File: config.mk
export PLATFORM = ihp-sg13g2
export DESIGN_NAME = ascon_job_sequencer
export DESIGN_NICKNAME = d
export VERILOG_FILES = /design/src/rtl/ascon_job_sequencer.sv
export SDC_FILE = /design/constraint.sdc
export NUM_CORES = 1
export LEC_CHECK = 0
export BUFFER_PORTS_ARGS = -buffer_cell sg13g2_buf_4
export CAP_MARGIN = 5
export CORE_AREA = 30 30 470 473
export DETAILED_ROUTE_END_ITERATION = 8
export DIE_AREA = 0 0 500 503
export GPL_TIMING_DRIVEN = 0
export PLACE_DENSITY = 0.6
export SETUP_SLACK_MARGIN = 0.15
export SLEW_MARGIN = 15
export SYNTH_ARGS = -nofsm -noshare
export SYNTH_HDL_FRONTEND = slang
export SYNTH_SLANG_ARGS = --single-unit
File: constraint.sdc
create_clock -name clk -period 1.3 [get_ports clk]
set_input_delay 0.065 -clock clk [delete_from_list [all_inputs] [get_ports clk]]
set_output_delay 0.065 -clock clk [all_outputs]
set_load 0.05 [all_outputs]
File: src/rtl/ascon_job_sequencer.sv
// ascon_job_sequencer: accepts one AEAD job, starts the core, streams input
// blocks into it, buffers each output block in a one-entry register, captures
// and checks the tag, and returns one response per job. A watchdog aborts a
// job whose core-side traffic stalls.
module ascon_job_sequencer #(
  parameter int SIZE_WIDTH  = 8,
  parameter int BLOCK_WIDTH = 128,
  parameter int TAG_WIDTH   = 128,
  parameter int KEY_WIDTH   = 128,
  parameter int NONCE_WIDTH = 128,
  parameter int WDOG_WIDTH  = 12
) (
  input  logic                   clk,
  input  logic                   rst_n,
  input  logic                   cmd_valid_i,
  output logic                   cmd_ready_o,
  input  logic                   cmd_decrypt_i,
  input  logic [SIZE_WIDTH-1:0]  cmd_ad_size_i,
  input  logic [SIZE_WIDTH-1:0]  cmd_di_size_i,
  input  logic [KEY_WIDTH-1:0]   cmd_key_i,
  input  logic [NONCE_WIDTH-1:0] cmd_nonce_i,
  input  logic [TAG_WIDTH-1:0]   cmd_tag_i,
  input  logic                   in_valid_i,
  output logic                   in_ready_o,
  input  logic [BLOCK_WIDTH-1:0] in_data_i,
  output logic                   out_valid_o,
  input  logic                   out_ready_i,
  output logic [BLOCK_WIDTH-1:0] out_data_o,
  output logic                   resp_valid_o,
  input  logic                   resp_ready_i,
  output logic [TAG_WIDTH-1:0]   resp_tag_o,
  output logic                   resp_tag_ok_o,
  output logic                   resp_err_o,
  output logic                   core_start_o,
  output logic                   core_decrypt_o,
  output logic [SIZE_WIDTH-1:0]  core_ad_size_o,
  output logic [SIZE_WIDTH-1:0]  core_di_size_o,
  output logic [KEY_WIDTH-1:0]   core_key_o,
  output logic [NONCE_WIDTH-1:0] core_nonce_o,
  output logic [BLOCK_WIDTH-1:0] core_data_o,
  output logic                   core_data_valid_o,
  input  logic                   core_idle_i,
  input  logic                   core_done_i,
  input  logic                   core_data_ready_i,
  input  logic [BLOCK_WIDTH-1:0] core_data_i,
  input  logic                   core_data_valid_i,
  input  logic [TAG_WIDTH-1:0]   core_tag_i,
  input  logic                   core_tag_valid_i
);

  typedef enum logic [2:0] {S_IDLE, S_START, S_RUN, S_DRAIN, S_RESP} state_t;

  state_t                 state, state_nx;
  logic                   dec_q;
  logic [SIZE_WIDTH-1:0]  ad_size_q, di_size_q;
  logic [KEY_WIDTH-1:0]   key_q;
  logic [NONCE_WIDTH-1:0] nonce_q;
  logic [TAG_WIDTH-1:0]   exp_tag_q, tag_q;
  logic                   tag_ok_q, err_q, tag_seen_q;
  logic                   out_valid_q;
  logic [BLOCK_WIDTH-1:0] out_data_q;
  logic [WDOG_WIDTH-1:0]  wdog_q;

  logic run, accept, fwd, consume, activity, wdog_full;

  assign run       = (state == S_RUN);
  assign accept    = cmd_valid_i && cmd_ready_o;
  // Holding input off while the output register is full means the core can
  // never emit a block the register has no room for.
  assign fwd       = run && in_valid_i && core_data_ready_i && !out_valid_q;
  assign consume   = out_valid_q && out_ready_i;
  assign activity  = fwd || core_data_valid_i || core_tag_valid_i || consume;
  assign wdog_full = run && (wdog_q == {WDOG_WIDTH{1'b1}}) && !activity;

  assign in_ready_o        = fwd;
  assign core_data_valid_o = fwd;
  assign core_data_o       = run ? in_data_i : '0;
  assign out_valid_o       = out_valid_q;
  assign out_data_o        = out_data_q;
  assign resp_tag_o        = tag_q;
  assign resp_tag_ok_o     = tag_ok_q;
  assign resp_err_o        = err_q;
  assign core_decrypt_o    = dec_q;
  assign core_ad_size_o    = ad_size_q;
  assign core_di_size_o    = di_size_q;
  assign core_key_o        = key_q;
  assign core_nonce_o      = nonce_q;

  // State register.
  always_ff @(posedge clk or negedge rst_n) begin
    if (!rst_n) state <= S_IDLE;
    else        state <= state_nx;
  end

  // Next-state and per-state handshake outputs.
  always_comb begin
    state_nx     = state;
    cmd_ready_o  = 1'b0;
    core_start_o = 1'b0;
    resp_valid_o = 1'b0;
    case (state)
      S_IDLE: begin
        // Gated by rst_n so the port reads 0 while reset is held.
        cmd_ready_o = rst_n && core_idle_i;
        if (cmd_valid_i && rst_n && core_idle_i) state_nx = S_START;
      end
      S_START: begin
        core_start_o = 1'b1;
        state_nx     = S_RUN;
      end
      S_RUN: begin
        if (core_done_i || wdog_full) state_nx = S_DRAIN;
      end
      S_DRAIN: begin
        if (!out_valid_q) state_nx = S_RESP;
      end
      S_RESP: begin
        resp_valid_o = 1'b1;
        if (resp_ready_i) state_nx = S_IDLE;
      end
      default: state_nx = S_IDLE;
    endcase
  end

  // Job registers: loaded on acceptance, held until the next acceptance.
  always_ff @(posedge clk or negedge rst_n) begin
    if (!rst_n) begin
      dec_q     <= 1'b0;
      ad_size_q <= '0;
      di_size_q <= '0;
      key_q     <= '0;
      nonce_q   <= '0;
      exp_tag_q <= '0;
    end else if (accept) begin
      dec_q     <= cmd_decrypt_i;
      ad_size_q <= cmd_ad_size_i;
      di_size_q <= cmd_di_size_i;
      key_q     <= cmd_key_i;
      nonce_q   <= cmd_nonce_i;
      exp_tag_q <= cmd_tag_i;
    end
  end

  // Tag capture, tag check and error flag for the response.
  always_ff @(posedge clk or negedge rst_n) begin
    if (!rst_n) begin
      tag_q      <= '0;
      tag_ok_q   <= 1'b0;
      err_q      <= 1'b0;
      tag_seen_q <= 1'b0;
    end else if (accept) begin
      tag_q      <= '0;
      tag_ok_q   <= 1'b0;
      err_q      <= 1'b0;
      tag_seen_q <= 1'b0;
    end else if (run) begin
      if (core_tag_valid_i) begin
        tag_q      <= core_tag_i;
        tag_ok_q   <= dec_q ? (core_tag_i == exp_tag_q) : 1'b1;
        tag_seen_q <= 1'b1;
      end
      // A done with no tag ever seen (including this cycle) is a failed job.
      if (core_done_i) begin
        if (!tag_seen_q && !core_tag_valid_i) begin
          err_q    <= 1'b1;
          tag_ok_q <= 1'b0;
        end
      end else if (wdog_full) begin
        err_q    <= 1'b1;
        tag_ok_q <= 1'b0;
      end
    end
  end

  // One-entry output register; a new capture beats a same-cycle consume.
  always_ff @(posedge clk or negedge rst_n) begin
    if (!rst_n) begin
      out_valid_q <= 1'b0;
      out_data_q  <= '0;
    end else if (run && core_data_valid_i) begin
      out_valid_q <= 1'b1;
      out_data_q  <= core_data_i;
    end else if (consume) begin
      out_valid_q <= 1'b0;
    end
  end

  // Stall watchdog: counts idle RUN cycles, cleared by any traffic.
  always_ff @(posedge clk or negedge rst_n) begin
    if (!rst_n)                wdog_q <= '0;
    else if (!run || activity) wdog_q <= '0;
    else                       wdog_q <= wdog_q + 1'b1;
  end

endmodule

File: ihp-sg13g2_excerpts/config.mk
# Excerpt of ihp-sg13g2/config.mk
# The design's config.mk overrides what is set with ?=.
export DONT_USE_CELLS += \
sg13g2_lgcp_1 \
sg13g2_sighold \
sg13g2_slgcp_1 \
sg13g2_dfrbp_2
export CORE_MARGIN ?= 17.5
export PLACE_DENSITY ?= 0.65
export MIN_ROUTING_LAYER    ?= Metal2
export MAX_ROUTING_LAYER    ?= Metal5
File: ihp-sg13g2_excerpts/tech.lef
# Excerpt of ihp-sg13g2/lef/sg13g2_tech.lef
LAYER Metal1
  TYPE ROUTING ;
  DIRECTION HORIZONTAL ;
  PITCH 0.42 ;
  WIDTH 0.16 ;
END Metal1
LAYER Metal2
  TYPE ROUTING ;
  DIRECTION VERTICAL ;
  PITCH 0.48 ;
  WIDTH 0.20 ;
END Metal2
LAYER Metal3
  TYPE ROUTING ;
  DIRECTION HORIZONTAL ;
  PITCH 0.42 ;
  WIDTH 0.20 ;
END Metal3
LAYER Metal4
  TYPE ROUTING ;
  DIRECTION VERTICAL ;
  PITCH 0.48 ;
  WIDTH 0.20 ;
END Metal4
LAYER Metal5
  TYPE ROUTING ;
  DIRECTION HORIZONTAL ;
  PITCH 0.42 ;
  WIDTH 0.20 ;
END Metal5
# Excerpt of ihp-sg13g2/lef/sg13g2_stdcell.lef
SITE CoreSite
  CLASS CORE ;
  SIZE 0.48 BY 3.78 ;
END CoreSite
File: ihp-sg13g2_excerpts/setRC.tcl
# Excerpt of ihp-sg13g2/setRC.tcl
# kohm/um and pF/um, for estimates until the routed wires are extracted.
set_layer_rc -layer Metal2 -resistance 2.53519E-03 -capacitance 1.69121E-04
set_layer_rc -layer Metal3 -resistance 1.54329E-03 -capacitance 1.82832E-04
set_layer_rc -layer Metal4 -resistance 6.31424E-04 -capacitance 1.66454E-04
set_layer_rc -layer Metal5 -resistance 6.84051E-04 -capacitance 8.57431E-05
set_wire_rc -signal -resistance 2.07259E-03 -capacitance 1.73072E-04
set_wire_rc -clock -resistance 2.48603E-03 -capacitance 1.44812E-04
File: ihp-sg13g2_excerpts/cells.lib
/* Parts of the Liberty data used for synthesis and timing (excerpt, values as in the source).
   Cells: for some kinds of gate, the type with the most instances after synthesis (run 1). It also
   covers part of the worst setup path after synthesis (run 1). Delay tables are given for some arcs
   of that path. Everything else is left out. */
/* ihp-sg13g2/lib/sg13g2_stdcell_typ_1p20V_25C.lib */
library (sg13g2_stdcell_typ_1p20V_25C) {
  delay_model : table_lookup;
  capacitive_load_unit (1,pf);
  leakage_power_unit : "1pW";
  time_unit : "1ns";
  voltage_unit : "1V";
  nom_temperature : 25;
  nom_voltage : 1.2;
  operating_conditions (sg13g2_stdcell_typ_1p20V_25C) {
    process : 1;
    temperature : 25;
    voltage : 1.2;
  }
  lu_table_template (TIMING_DELAY_7x7ds1) {
    variable_1 : input_net_transition;
    variable_2 : total_output_net_capacitance;
  }
  cell (sg13g2_buf_8) {
    area : 23.5872;
    pin (X) {
      direction : "output";
      function : "A";
      timing () {
        related_pin : "A";
        timing_sense : positive_unate;
        timing_type : combinational;
        cell_fall (TIMING_DELAY_7x7ds1) {
          index_1 ("0.0186, 0.0966, 0.174, 0.3294, 0.6408, 1.263, 2.5074");
          index_2 ("0.001, 0.1872, 0.312, 0.5184, 0.864, 1.44, 2.4");
          values ( \
            "0.0630408, 0.128584, 0.164302, 0.222447, 0.319423, 0.480942, 0.749679", \
            "0.100198, 0.166951, 0.202729, 0.260967, 0.357986, 0.519298, 0.787991", \
            "0.124937, 0.193854, 0.229647, 0.287936, 0.384826, 0.546217, 0.814808", \
            "0.160674, 0.234479, 0.270332, 0.328381, 0.425315, 0.58644, 0.855168", \
            "0.209615, 0.292884, 0.329405, 0.386781, 0.483137, 0.643491, 0.912004", \
            "0.270826, 0.368124, 0.405768, 0.465241, 0.5607, 0.720198, 0.98756", \
            "0.347584, 0.465706, 0.509064, 0.569767, 0.666411, 0.82741, 1.09411" \
          );
        }
      }
    }
    pin (A) {
      direction : "input";
      capacitance : 0.00856578;
      rise_capacitance : 0.00870885;
      fall_capacitance : 0.00842272;
    }
  }
  cell (sg13g2_dfrbpq_1) {
    area : 48.9888;
    cell_leakage_power : 510.516;
    pin (Q) {
      direction : "output";
      function : "IQ";
    }
    pin (CLK) {
      direction : "input";
      capacitance : 0.00276968;
      rise_capacitance : 0.00296935;
      fall_capacitance : 0.00253673;
    }
    pin (D) {
      direction : "input";
      capacitance : 0.00141962;
      rise_capacitance : 0.00140953;
      fall_capacitance : 0.00142972;
    }
    pin (RESET_B) {
      direction : "input";
      capacitance : 0.00508666;
      rise_capacitance : 0.00509659;
      fall_capacitance : 0.00507838;
    }
    ff (IQ,IQN) {
      clear : "RESET_B'";
      clocked_on : "CLK";
      next_state : "D";
    }
  }
  cell (sg13g2_inv_1) {
    area : 5.4432;
    cell_leakage_power : 63.0032;
    pin (Y) {
      direction : "output";
      function : "!(A)";
    }
    pin (A) {
      direction : "input";
      capacitance : 0.00286745;
      rise_capacitance : 0.0029192;
      fall_capacitance : 0.00281571;
    }
  }
  cell (sg13g2_mux2_1) {
    area : 18.144;
    cell_leakage_power : 246.339;
    pin (X) {
      direction : "output";
      function : "(!S*A0)+(S*A1)";
    }
    pin (A0) {
      direction : "input";
      capacitance : 0.00278055;
      rise_capacitance : 0.00282301;
      fall_capacitance : 0.00273808;
    }
    pin (A1) {
      direction : "input";
      capacitance : 0.00288461;
      rise_capacitance : 0.0029269;
      fall_capacitance : 0.00284232;
    }
    pin (S) {
      direction : "input";
      capacitance : 0.00505031;
      rise_capacitance : 0.00509659;
      fall_capacitance : 0.00500403;
    }
  }
  cell (sg13g2_nand3_1) {
    area : 9.072;
    pin (Y) {
      direction : "output";
      function : "!(A*B*C)";
      timing () {
        related_pin : "C";
        timing_sense : negative_unate;
        timing_type : combinational;
        cell_fall (TIMING_DELAY_7x7ds1) {
          index_1 ("0.0186, 0.0966, 0.174, 0.3294, 0.6408, 1.263, 2.5074");
          index_2 ("0.001, 0.0234, 0.039, 0.0648, 0.108, 0.18, 0.3");
          values ( \
            "0.0571511, 0.192513, 0.285443, 0.439264, 0.696317, 1.12471, 1.839", \
            "0.0828929, 0.223763, 0.317191, 0.471129, 0.728545, 1.15743, 1.87152", \
            "0.099889, 0.250183, 0.344842, 0.499122, 0.756678, 1.18554, 1.8998", \
            "0.123249, 0.295429, 0.395541, 0.55316, 0.811579, 1.24064, 1.95658", \
            "0.153729, 0.37037, 0.482429, 0.65214, 0.919915, 1.35218, 2.06685", \
            "0.191117, 0.4857, 0.621321, 0.817591, 1.11162, 1.56554, 2.29138", \
            "0.248953, 0.650458, 0.832689, 1.07665, 1.42319, 1.93123, 2.70611" \
          );
        }
      }
    }
    pin (A) {
      direction : "input";
      capacitance : 0.00287977;
      rise_capacitance : 0.00291574;
      fall_capacitance : 0.0028438;
    }
    pin (B) {
      direction : "input";
      capacitance : 0.00300949;
      rise_capacitance : 0.00311491;
      fall_capacitance : 0.00290407;
    }
    pin (C) {
      direction : "input";
      capacitance : 0.00297917;
      rise_capacitance : 0.00310025;
      fall_capacitance : 0.00285809;
    }
  }
}
======== The excerpt's cells in the synthesized netlist (run 1) ========
instances and area
  cell type                      count  area of all instances (um^2)
  dfrbpq_1                       676    33116.4
  mux2_1                         529    9598.2
  inv_1                          144    783.8
  nand3_1                        136    1233.8
  buf_8                          47     1108.6
  types not in the excerpt (28)  595    6361.0
  all cells                      2127   52201.8

======== Cell delays on the worst setup path before layout (run 1) ========
OpenSTA, ideal clock, no wires.
launch
  kind .................................... register -> register
  clock arrival at the launching flip-flop .. 0.0000 ns
arc by arc
  cell type  arc     edge in and out  input slew (ns)  fanout  output load (pF)  cell delay (ns)
  dfrbpq_1   CLK->Q  rise->fall       0.0000           1       0.0036            0.1515
  buf_4      A->X    fall->fall       0.0218           5       0.0202            0.0773
  nor2_2     A->Y    fall->rise       0.0304           3       0.0092            0.0678
  nand3_1    C->Y    rise->fall       0.0578           1       0.0055            0.0976
  nor2_2     B->Y    fall->rise       0.0714           3       0.0591            0.2272
  nand2_2    B->Y    rise->fall       0.2580           2       0.0061            0.0965
  buf_4      A->X    fall->fall       0.0583           9       0.0527            0.1176
  buf_8      A->X    fall->fall       0.0548           8       0.0674            0.1038
  buf_8      A->X    fall->fall       0.0414           10      0.0500            0.0912
  mux2_1     S->X    fall->rise       0.0348           1       0.0014            0.1237
end of the path
  arrival ................................. 1.1543 ns
  required time ........................... 1.1790 ns
  slack ................................... 0.0246 ns

==> results of run 1 <==
worst max-delay path, delay by kind of cell (launching register included):
kind / cells / cell delay, ns
XOR/XNOR: 1 / 0.13
flip-flops: 1 / 0.18
AND/OR/NAND/NOR: 5 / 1.17
buffers and inverters: 1 / 0.12
AO/OA/AOI/OAI: 1 / 0.09
logic make-up (layout without fill, tap and decap cells):
kind of cell	after synthesis	count (layout)	share of synthesized area, %
buffers and inverters	276	2810	5.42
XOR/XNOR	124	124	3.45
AO/OA/AOI/OAI	145	145	2.56
multiplexers	529	529	18.4
AND/OR/NAND/NOR	377	377	6.75
flip-flops	676	676	63.4
cells in the mapped netlist, drive strengths merged:
| library cell | instances | area, um^2 |
|---|---|---|
| dfrbpq | 676 | 33100 |
| nor4 | 35 | 403 |
| and3 | 1 | 12.7 |
| mux2 | 529 | 9600 |
| nand3 | 136 | 1230 |
| nand2b | 2 | 18.1 |
| nand2 | 11 | 87.1 |
| nor3 | 6 | 68.9 |
| nor2 | 23 | 181 |
| and2 | 129 | 1170 |
| o21ai | 132 | 1200 |
| nand4 | 14 | 152 |
| nor2b | 16 | 145 |
| buf | 131 | 2040 |
| a21o | 1 | 12.7 |
| a21oi | 4 | 36.3 |
| inv | 145 | 791 |
| a221oi | 1 | 14.5 |
| xnor2 | 5 | 72.6 |
| a22oi | 7 | 75.9 |
| xor2 | 119 | 1730 |
| or2 | 1 | 9.07 |
| and4 | 1 | 16.3 |
| nand3b | 2 | 25.4 |
metrics by stage:
step           util (%)  power, mW  setup slack (ns)  setup TNS (ns)
6_report           49.4        118            -0.540         -129.02
5_1_grt            49.4        121            -0.651         -213.39
4_1_cts            47.6        113            -0.591         -151.38
3_5_place_dp       38.6       91.0             -1.95        -1127.52
3_3_place_gp       37.8       90.8             -4.36        -4579.36
2_1_floorplan         -       69.2            0.0357               0
layout make-up:
type / instances / area, um^2 / share of cell area [%]
flip-flops and latches: 676 / 33100 / 34.5
inverters: 145 / 795 / 0.827
clock inverters: 1 / 5.44 / 0.00566
multi-input cells: 1175 / 16400 / 17.1
clock buffers: 114 / 5150 / 5.36
plain buffers: 131 / 3250 / 3.38
repair buffers: 2419 / 37400 / 38.9
state kept, by name, indices dropped and copies added (netlist names):
register and count:
core_ad_size_o 8, core_decrypt_o 1, core_di_size_o 8, core_key_o 128, core_nonce_o 128, exp_tag_q 128
out_data_o 128, out_valid_o 1, resp_err_o 1, resp_tag_o 128, resp_tag_ok_o 1, state 3
tag_seen_q 1, wdog_q 12
worst paths after layout:
kind                                        end  slack (ns)  depth (start not counted)
worst max-delay path              resp_tag_ok_o       -0.54                          8
worst min-delay path                 wdog_q[11]        0.07                          5
worst max register to register    resp_tag_ok_o       -0.54                          8
worst min register to register   resp_tag_o[15]        0.29                          2
max in group asynchronous        out_data_o[52]       -0.04                          7
min in group asynchronous       out_data_o[125]        0.22                          2
timing repair:
item	4_1_cts	5_1_grt
gates resized for setup	212	315
endpoints found under the setup margin	1127	863
hold endpoints to repair	662	0
hold buffers	663	0
pin swaps	38	67
setup buffers	13	53
power by group through the flow:
stage | Clock (mW) | Combinational, mW | Sequential [mW]
detailed placement | 0 | 45.1 | 46.0
floorplan | 0 | 12.0 | 57.2
finish | 19.5 | 52.4 | 46.1
global placement | 0 | 44.5 | 46.3
CTS | 19.4 | 48.2 | 45.8
global route | 20.2 | 54.2 | 46.8
metal layers:
layer	part of all wire, %	vias to the layer above	global-route usage [%]	wire (um)
Metal5	0.71	-	0.297	1960
Metal4	3.8	62	0.836	10300
Metal3	46	979	22.5	126000
Metal2	50	14300	30.9	136000
Metal1	-	12900	-	-
layout by cell type, fill, tap and decap left out, types with 3 or more instances in the layout:
cell type,synthesis,routed
a21oi_1,4,3
a22oi_1,7,7
and2_1,129,75
and2_2,0,54
buf_1,10,203
buf_16,1,187
buf_2,46,30
buf_4,27,1386
buf_8,47,195
dfrbpq_1,676,672
dfrbpq_2,0,4
dlygate4sd3_1,0,663
inv_1,144,145
mux2_1,529,528
nand2_1,9,7
nand2_2,2,4
nand3_1,136,136
nand4_1,14,14
nor2_1,19,18
nor2_2,4,5
nor2b_1,16,16
nor3_1,4,3
nor3_2,2,3
nor4_1,33,29
nor4_2,2,6
o21ai_1,132,132
xnor2_1,5,5
xor2_1,119,119
==> results.md, run 1 <==
* Core Box Area at a little under 200000 um^2
* Worst EP arrival at between 2 and 2.5 ns
* Slew Limit Headroom at approximately four fifths
* FILL cells at a little over 10000
* Worst EP required at between 1.5 and 2 ns
* R2R Path Start: exp_tag_q[92]
* Maximum root-to-sink buffer count at 3
* Hpwl dp at around 230000 um
* Depth of the CTS H-tree at 4
* Worst min path class: input pin to flip-flop
* Syn Inst Count at 2127
* DRC viols at 0
* Cell area after synthesis at 52200 um^2
* Final setup vio count at roughly 760
* F_max at between 500 and 600 MHz
* Final WL at about 270000 um
* Layout cell share with drive strength beyond 1 at roughly 40%
* Slowest CP cell: nor4_2
* Fin cells at 4661
* Period utilisation layout at 142%
* Final nets at roughly 5400
* Static leakage at around 7400 nW
* CP max FO at 2
* Final worst slack at -0.540 ns
* RSZ-0062 raised after global routing: yes
* Sequential area share after synthesis at 63.4%
* Power per cell area at 1230 nW/um^2
* Min Tclk post-route at around 1.8 ns
* Max-cap violation count at 0
* Die extent in x at around 500 um
* Port bufs at roughly 1500
* Root Buffer: buf_16
* FP Rows at ~120
* Detail Route Antenna Nets at 0
* Initial Utilization at a little over a quarter
* Peak VDD IR at roughly 62 mV
* Crit end category: flip-flop
* CTS tree: built
* CP max stage delay at 0.41 ns
* Drt via density at a little over 6
* CTS Buf Count at 102
* Worst hold margin at about 0.073 ns
* WL/cell at roughly 59 um
* Hold Fails Final Rpt at 0
* Combinational share of power at between 40% and 50%
* Failing checks: fanout limit, setup timing
* Total track usage at a little over an eighth
* Status: finished, violations left
* Skew-Pair Late Insertion Delay at roughly 0.36 ns
* Initial antenna violation count at 5
* Tap cells at 0
* Setup Skew at 0.00786 ns
* Worst slew pin tran at 0.461 ns
* Die area at ~250000 um^2
* Num Clock Sinks at just under 700
* Worst-path cell chain: xor2_1 -> nor4_2 -> nand4_1 -> nor4_2 -> nand4_1 -> buf_4 -> nand3_1 -> a21o_1
* Initial DRC count at approximately 2200
* Routed vias at around 28000
* Max-fanout violation count at 1
* Sw frac at between 30 and 40%
* # IOs at 1461
* Drt first pass iters at 5
* Crit path launch type: flip-flop
* Final Instance Area at 96100 um^2
* First-pass GRT wire length at 344000 um
* Clk pwr share at 16.5%
* Inst Count DP at 3818
* Grt total ovfl at 0
* Max Slew Vio Count at 0
* Pin count of the biggest net entering global routing at 17
* Synth Register Bits at between 600 and 700
* Yosys Warn Count at 1
* Hold wc startpoint: core_data_valid_i
* Synth Net Count at approximately 2900
* Vias in the first global route at between 20000 and 30000
* Count of cell types in the netlist at 33
* Flop pwr share at 39.1%
* Placed cell area at 75100 um^2
* Syn avg cell area at about 25 um^2
* Clock-pin slew on the worst setup and hold paths at 0.03 ns
* CP startpoint: exp_tag_q[92]
* Switching pwr at between 40 and 50 mW
* Antenna fix cells at 0
* Area delta synth->final at 84.1%
* Chip Height at slightly above 500 um
* Internal at around 77 mW
* CP Class: flip-flop to flip-flop
* GPL Wtd Cong at 0.723
(Power assumes the default switching activity.)
==> run 2: changes to the inputs <==
--- a/config.mk
+++ b/config.mk
@@ -13,6 +13,7 @@
 export GPL_TIMING_DRIVEN = 0
 export PLACE_DENSITY = 0.6
 export SETUP_SLACK_MARGIN = 0.15
+export SKIP_CTS_REPAIR_TIMING = 1
 export SLEW_MARGIN = 15
 export SYNTH_ARGS = -nofsm -noshare
 export SYNTH_HDL_FRONTEND = slang
==> run 2 against run 1 <==
Compared with the run above:
- the flow still finishes with violations (fanout limit, setup timing)
- routed wire length fell by 1.0%
- clock power about the same
- utilization down 1.4 points
- final area is 2.9% lower
- flip-flop and latch count did not move
- count of clock-buffer cells in the layout unchanged
- sequential share of layout area is 1.0 points higher
- critical endpoint unchanged
- highest routed layer unchanged
==> results.md, run 2 (same netlist as run 1, synthesis figures left out) <==
* Status: finished, violations left
* Failing checks: fanout limit, setup timing
* Max Slew Vio Count at 0
* Clock-pin slew on the worst setup and hold paths at approximately 0.030 ns
* Total Power at roughly 110 mW
* Tap cells at 0
* Hpwl dp at between 200000 and 250000 um
* Die extent in x at roughly 500 um
* Final setup vio count at approximately 750
* First-pass GRT wire length at roughly 320000 um
* Worst EP required at around 1.5 ns
* Hold Fails Final Rpt at 0
* Placed cell area at ~75000 um^2
* Port bufs at 1460
* Most frequent cells in the layout: 1459 x buf_4, 672 x dfrbpq_1, 664 x dlygate4sd3_1
* Worst hold margin at 0.106 ns
* Vias in the first global route at ~26000
* Layout cell share with drive strength beyond 1 at approximately two fifths
* Pin count of the biggest net entering global routing at 17
* Static leakage at 7480 nW
* CP max FO at 2
* Fin cells at approximately 4600
* Routed vias at 28100
* FILL cells at around 10000
* Final worst slack at -0.625 ns
* Crit path launch type: flip-flop
* Core Box Area at 194000 um^2
* Period utilisation layout at 148%
* F_max at between 500 and 600 MHz
* GPL Wtd Cong at roughly 0.72
* Min Tclk post-route at a little under 2 ns
* Inst Count DP at 3818
* RSZ-0062 raised after global routing: yes
* Peak VDD IR at roughly 35 mV
* Worst slack, placed at -1.95 ns
* Die area at 252000 um^2
* Final nets at between 5000 and 6000
* Initial DRC count at 2200
* CTS tree: built
* Grt total ovfl at 0
* Depth of the CTS H-tree at 4
* Skew-Pair Late Insertion Delay at 0.35 ns
* Total track usage at ~13%
* Power per cell area at 1220 nW/um^2
* Max-fanout violation count at 1
* Final WL at 272000 um
* Slowest CP cell: nand4_1
* Chip Height at 503 um
* Area delta synth->final at 78.8%
* Slew Limit Headroom at around four fifths
* Final Instance Area at 93300 um^2
* Root Buffer: buf_16
* Maximum root-to-sink buffer count at 3
* Worst-path cell chain: xor2_1 -> nor4_1 -> nand4_1 -> nor4_1 -> nand4_1 -> buf_4 -> nand3_1 -> a21o_1
* Worst slew pin tran at between 0.5 and 0.6 ns
* FP Rows at between 100 and 150
* CP max stage delay at between 0.4 and 0.5 ns
* # IOs at roughly 1500
* Crit end category: flip-flop
* Setup Skew at roughly 0.009 ns
* Max-cap violation count at 0
* Drt via density at around 6.1
* Worst EP arrival at between 2 and 2.5 ns
* Drt first pass iters at 5
* WL/cell at roughly 60 um
* CTS Buf Count at between 100 and 150
* Initial Utilization at 26.8%
* DRC viols at 0
* Worst min path class: input pin to flip-flop
* CP Class: flip-flop to flip-flop
* Detail Route Antenna Nets at 0
* Num Clock Sinks at between 600 and 700
* Initial antenna violation count at 5
* Commonest non-fill, non-tap cell in the layout: buf_4
==> run 2: cell type report <==
type | count | area, um^2 | area share, %
Multi-Input combinational cell | 1175 | 16400 | 17.5
Timing Repair Buffer | 2381 | 35400 | 38.0
Sequential cell | 676 | 33100 | 35.5
Buffer | 131 | 2460 | 2.63
Antenna cell | 1 | 5.44 | 0.00583
Inverter | 145 | 795 | 0.852
Clock inverter | 1 | 5.44 | 0.00583
Clock buffer | 114 | 5150 | 5.52
==> run 2: path summary, 6_finish.rpt <==
check	slack (ns)	depth (start not counted)	from	end
min reg2reg	0.29	2	resp_tag_o[15]	resp_tag_o[15]
max in group asynchronous	-0.07	7	rst_n	out_data_o[51]
max reg2reg	-0.62	8	exp_tag_q[78]	resp_tag_ok_o
max	-0.62	8	exp_tag_q[78]	resp_tag_ok_o
min	0.11	5	core_tag_valid_i	resp_tag_ok_o
min in group asynchronous	0.22	2	rst_n	out_data_o[125]
==> run 2: metrics by stage <==
step	TNS, ns	utilization (%)
finish	-162.09	48.0
global route	-233.99	48.0
CTS	-787.02	41.3
detailed placement	-1127.52	38.6
global placement	-4579.36	37.8
floorplan	0	-
==> run 2: where the power goes <==
part / internal [mW] / switching, mW
clock: 12.7 / 6.79
combinational: 19.8 / 28.8
sequential: 41.7 / 4.41
total: 74.2 / 40.0
==> run 2: critical path: cells and delay by family, from the launching register on <==
kind / cells / cell delay, ns
simple gates: 5 / 1.28
xor+xnor: 1 / 0.11
flops: 1 / 0.19
compound gates: 1 / 0.10
buf+inv: 1 / 0.13
==> run 2: routing by layer <==
| layer | wire (um) | global-route usage [%] | vias to the layer above |
|---|---|---|---|
| Metal2 | 134000 | 28.8 | 14300 |
| Metal4 | 10200 | 0.281 | 58 |
| Metal5 | 1370 | 0.213 | - |
| Metal1 | - | - | 12800 |
| Metal3 | 127000 | 22.0 | 990 |
==> run 3: changes to the inputs <==
--- a/config.mk
+++ b/config.mk
@@ -5,13 +5,14 @@
 export SDC_FILE = /design/constraint.sdc
 export NUM_CORES = 1
 export LEC_CHECK = 0
+export ABC_AREA = 1
 export BUFFER_PORTS_ARGS = -buffer_cell sg13g2_buf_4
 export CAP_MARGIN = 5
-export CORE_AREA = 30 30 470 473
+export CORE_AREA = 30 30 465 468
 export DETAILED_ROUTE_END_ITERATION = 8
-export DIE_AREA = 0 0 500 503
+export DIE_AREA = 0 0 495 498
 export GPL_TIMING_DRIVEN = 0
-export PLACE_DENSITY = 0.6
+export PLACE_DENSITY = 0.61
 export SETUP_SLACK_MARGIN = 0.15
 export SKIP_CTS_REPAIR_TIMING = 1
 export SLEW_MARGIN = 15
==> run 3 against run 2 <==
Compared with the run above:
- the flow still finishes with violations (fanout limit, setup timing)
- power down 1.1%
- critical path depth is 1 higher
- utilization rose by 1.1 points
- final area is 0.66% lower
- combinational power down 2%
- routed wire length is 0.69% higher
- first-iteration DRC count decreased by 8.4%
- flip-flop and latch count stayed put
- global-route usage grew 0.36 points
- sequential power barely moved
- critical path type is now flip-flop to output port
- largest cell class unchanged
==> results.md, run 3 <==
* Final WL at 274000 um
* Initial Utilization at a little over a quarter
* F_max at around 640 MHz
* Buffers plus inverters on the worst setup path at 7
* Worst EP required at between 1 and 1.5 ns
* Top_reg_cell synth: dfrbpq_1
* Pin count of the biggest net entering global routing at 17
* First-pass GRT wire length at approximately 320000 um
* Port bufs at about 1500
* Crit path launch type: flip-flop
* Final worst slack at -0.263 ns
* Die area at around 250000 um^2
* Total Power at 113 mW
* CTS tree: built
* Root Buffer: buf_16
* Commonest cells in the netlist: 676 x dfrbpq_1, 481 x mux2_1, 197 x inv_1
* Post-layout util at between 40% and 50%
* Synth area leader: dfrbpq_1
* Drt via density at roughly 5.9
* Most Frequent Cell on Critical Path: buf_4
* Worst-path cell chain: buf_4 -> nand2_1 -> buf_4 -> buf_2 -> buf_8 -> buf_1 -> buf_8 -> nor2b_1 -> buf_4
* Sequential area share after synthesis at 65.0%
* Initial antenna violation count at 10
* CP delay by family, top: buffers and inverters
* Max-fanout violation count at 1
* Most frequent cells in the layout: 1462 x buf_4, 673 x dfrbpq_1, 661 x dlygate4sd3_1
* Slew Limit Headroom at ~81%
* Crit end category: output port
* Total track usage at between 10% and 20%
* Syn Inst Count at approximately 2200
* CP max FO at 8
* Tap cells at 0
* Depth of the CTS H-tree at 4
* Max Slew Vio Count at 0
* Area delta synth->final at 81.9%
* Num Clock Sinks at between 600 and 700
* Synth top area cells: dfrbpq_1 65%, mux2_1 17%, nand2_1 2.6%
* Core Box Area at between 150000 and 200000 um^2
* CP max stage delay at 0.17 ns
* Yosys Warn Count at 1
* Synth Register Bits at between 600 and 700
* DRC viols at 0
* Drt first pass iters at 4
* Worst min path class: input pin to flip-flop
* Cell area after synthesis at a little over 50000 um^2
* Die extent in x at 495 um
* Failing checks: fanout limit, setup timing
* Top-area cell type share of the netlist area at 65.0%
* Slowest CP cell: dfrbpq_1
* Clock-pin slew on the worst setup and hold paths at about 0.030 ns
* Count of cell types in the netlist at 26
* Peak VDD IR at roughly 45 mV
* CP Class: flip-flop to output port
* Hold Fails Final Rpt at 0
* Synth Net Count at 3040
* Status: finished, violations left
* Chip Height at around 500 um
* Vias in the first global route at around 26000
* Period utilisation layout at 120%
* Worst reg-to-reg setup slack at -0.25 ns
* Detail Route Antenna Nets at 0
* Maximum root-to-sink buffer count at 3
* Syn avg cell area at approximately 23 um^2
* Final setup vio count at around 470
* Min Tclk post-route at 1.56 ns
* Count leader, synth: dfrbpq_1
* Setup Skew at 0.0109 ns
* Final nets at 5501
* Antenna fix cells at 0
* WL/cell at about 58 um
* Initial DRC count at 2015
* Layout cell share with drive strength beyond 1 at about two fifths
* # IOs at around 1500
* Routed vias at ~28000
* CTS Buf Count at about 100
* Hpwl dp at 228000 um
* Static leakage at approximately 7100 nW
* Grt total ovfl at 0
* Commonest non-fill, non-tap cell in the layout: buf_4
* Skew-Pair Late Insertion Delay at between 0.3 and 0.4 ns
* Max-cap violation count at 0
* GPL Wtd Cong at just over 0.7
* FP Rows at 115
* Worst EP arrival at about 1.5 ns
* Worst slew pin tran at between 0.4 and 0.5 ns
* Power per cell area at about 1200 nW/um^2
* RSZ-0062 raised after global routing: yes
==> run 3: changes by cell type after synthesis, moves of 55 or more <==
cell	delta
nor2b_1	+113
nand3_1	-125
nand2_1	+176
nor2_1	+67
buf_1	+55
and2_1	-121
==> run 3: layout make-up <==
| class | count | area (um^2) |
|---|---|---|
| Buffer | 114 | 1860 |
| Clock buffer | 113 | 5130 |
| Clock inverter | 2 | 14.5 |
| Fill cell | 10000 | 96100 |
| Inverter | 198 | 1090 |
| Multi-Input combinational cell | 1256 | 16200 |
| Sequential cell | 676 | 33100 |
| Timing Repair Buffer | 2357 | 35300 |
==> run 3: worst register-to-register path, stage by stage, from the launching register on <==
cell and delay, ns:
dfrbpq_1 0.20, xor2_1 0.26, nor4_2 0.28, nand2_2 0.12, nor2_2 0.09, nand2_1 0.07
nor2_2 0.15, a21oi_2 0.11, nor2_2 0.06, nand2_2 0.06, nand2_2 0.03
==> run 3: final timing paths <==
path,start,endpoint,cells past startpoint
setup / recovery,state[1],core_data_o[101],9
hold / removal,core_tag_i[126],resp_tag_o[126],3
setup reg to reg,exp_tag_q[14],resp_tag_ok_o,10
hold reg to reg,wdog_q[0],wdog_q[0],1
max in group asynchronous,rst_n,core_key_o[105],7
min in group asynchronous,rst_n,out_data_o[1],3
==> run 3: power breakdown <==
part           internal (mW)  switching (mW)  total (mW)
clock                   12.6            6.88        19.5
combinational           18.8            28.9        47.6
sequential              41.6            4.13        45.8
total                   73.0            39.9         113
==> run 3: cell families (layout without fill, tap and decap cells) <==
group | after synthesis | count (layout) | synth area share, %
flops | 676 | 676 | 65.0
mux | 481 | 481 | 17.1
simple gates | 468 | 468 | 7.51
buf+inv | 312 | 2784 | 3.92
compound gates | 227 | 227 | 4.20
xor+xnor | 80 | 80 | 2.28
==> run 3: through the flow <==
stage	worst slack [ns]	instance area (um^2)	cells	setup TNS [ns]	hold WS, ns
floorplan	0.0639	51000	2244	0	0.139
global placement	-4.34	72200	3704	-4491.77	0.216
detailed placement	-1.96	73800	3922	-1096.02	0.217
CTS	-1.55	78900	4037	-728.69	-0.218
global route	-0.408	92700	4716	-100.28	0.00775
finish	-0.263	92700	4716	-42.30	0.0224
==> run 3: metal layers <==
| metal | track usage (%) | vias up | routed length (um) |
|---|---|---|---|
| Metal3 | 20.9 | 830 | 118000 |
| Metal2 | 31.2 | 13900 | 143000 |
| Metal4 | 0.901 | 36 | 11600 |
| Metal5 | 0.0370 | - | 385 |
| Metal1 | - | 13000 | - |
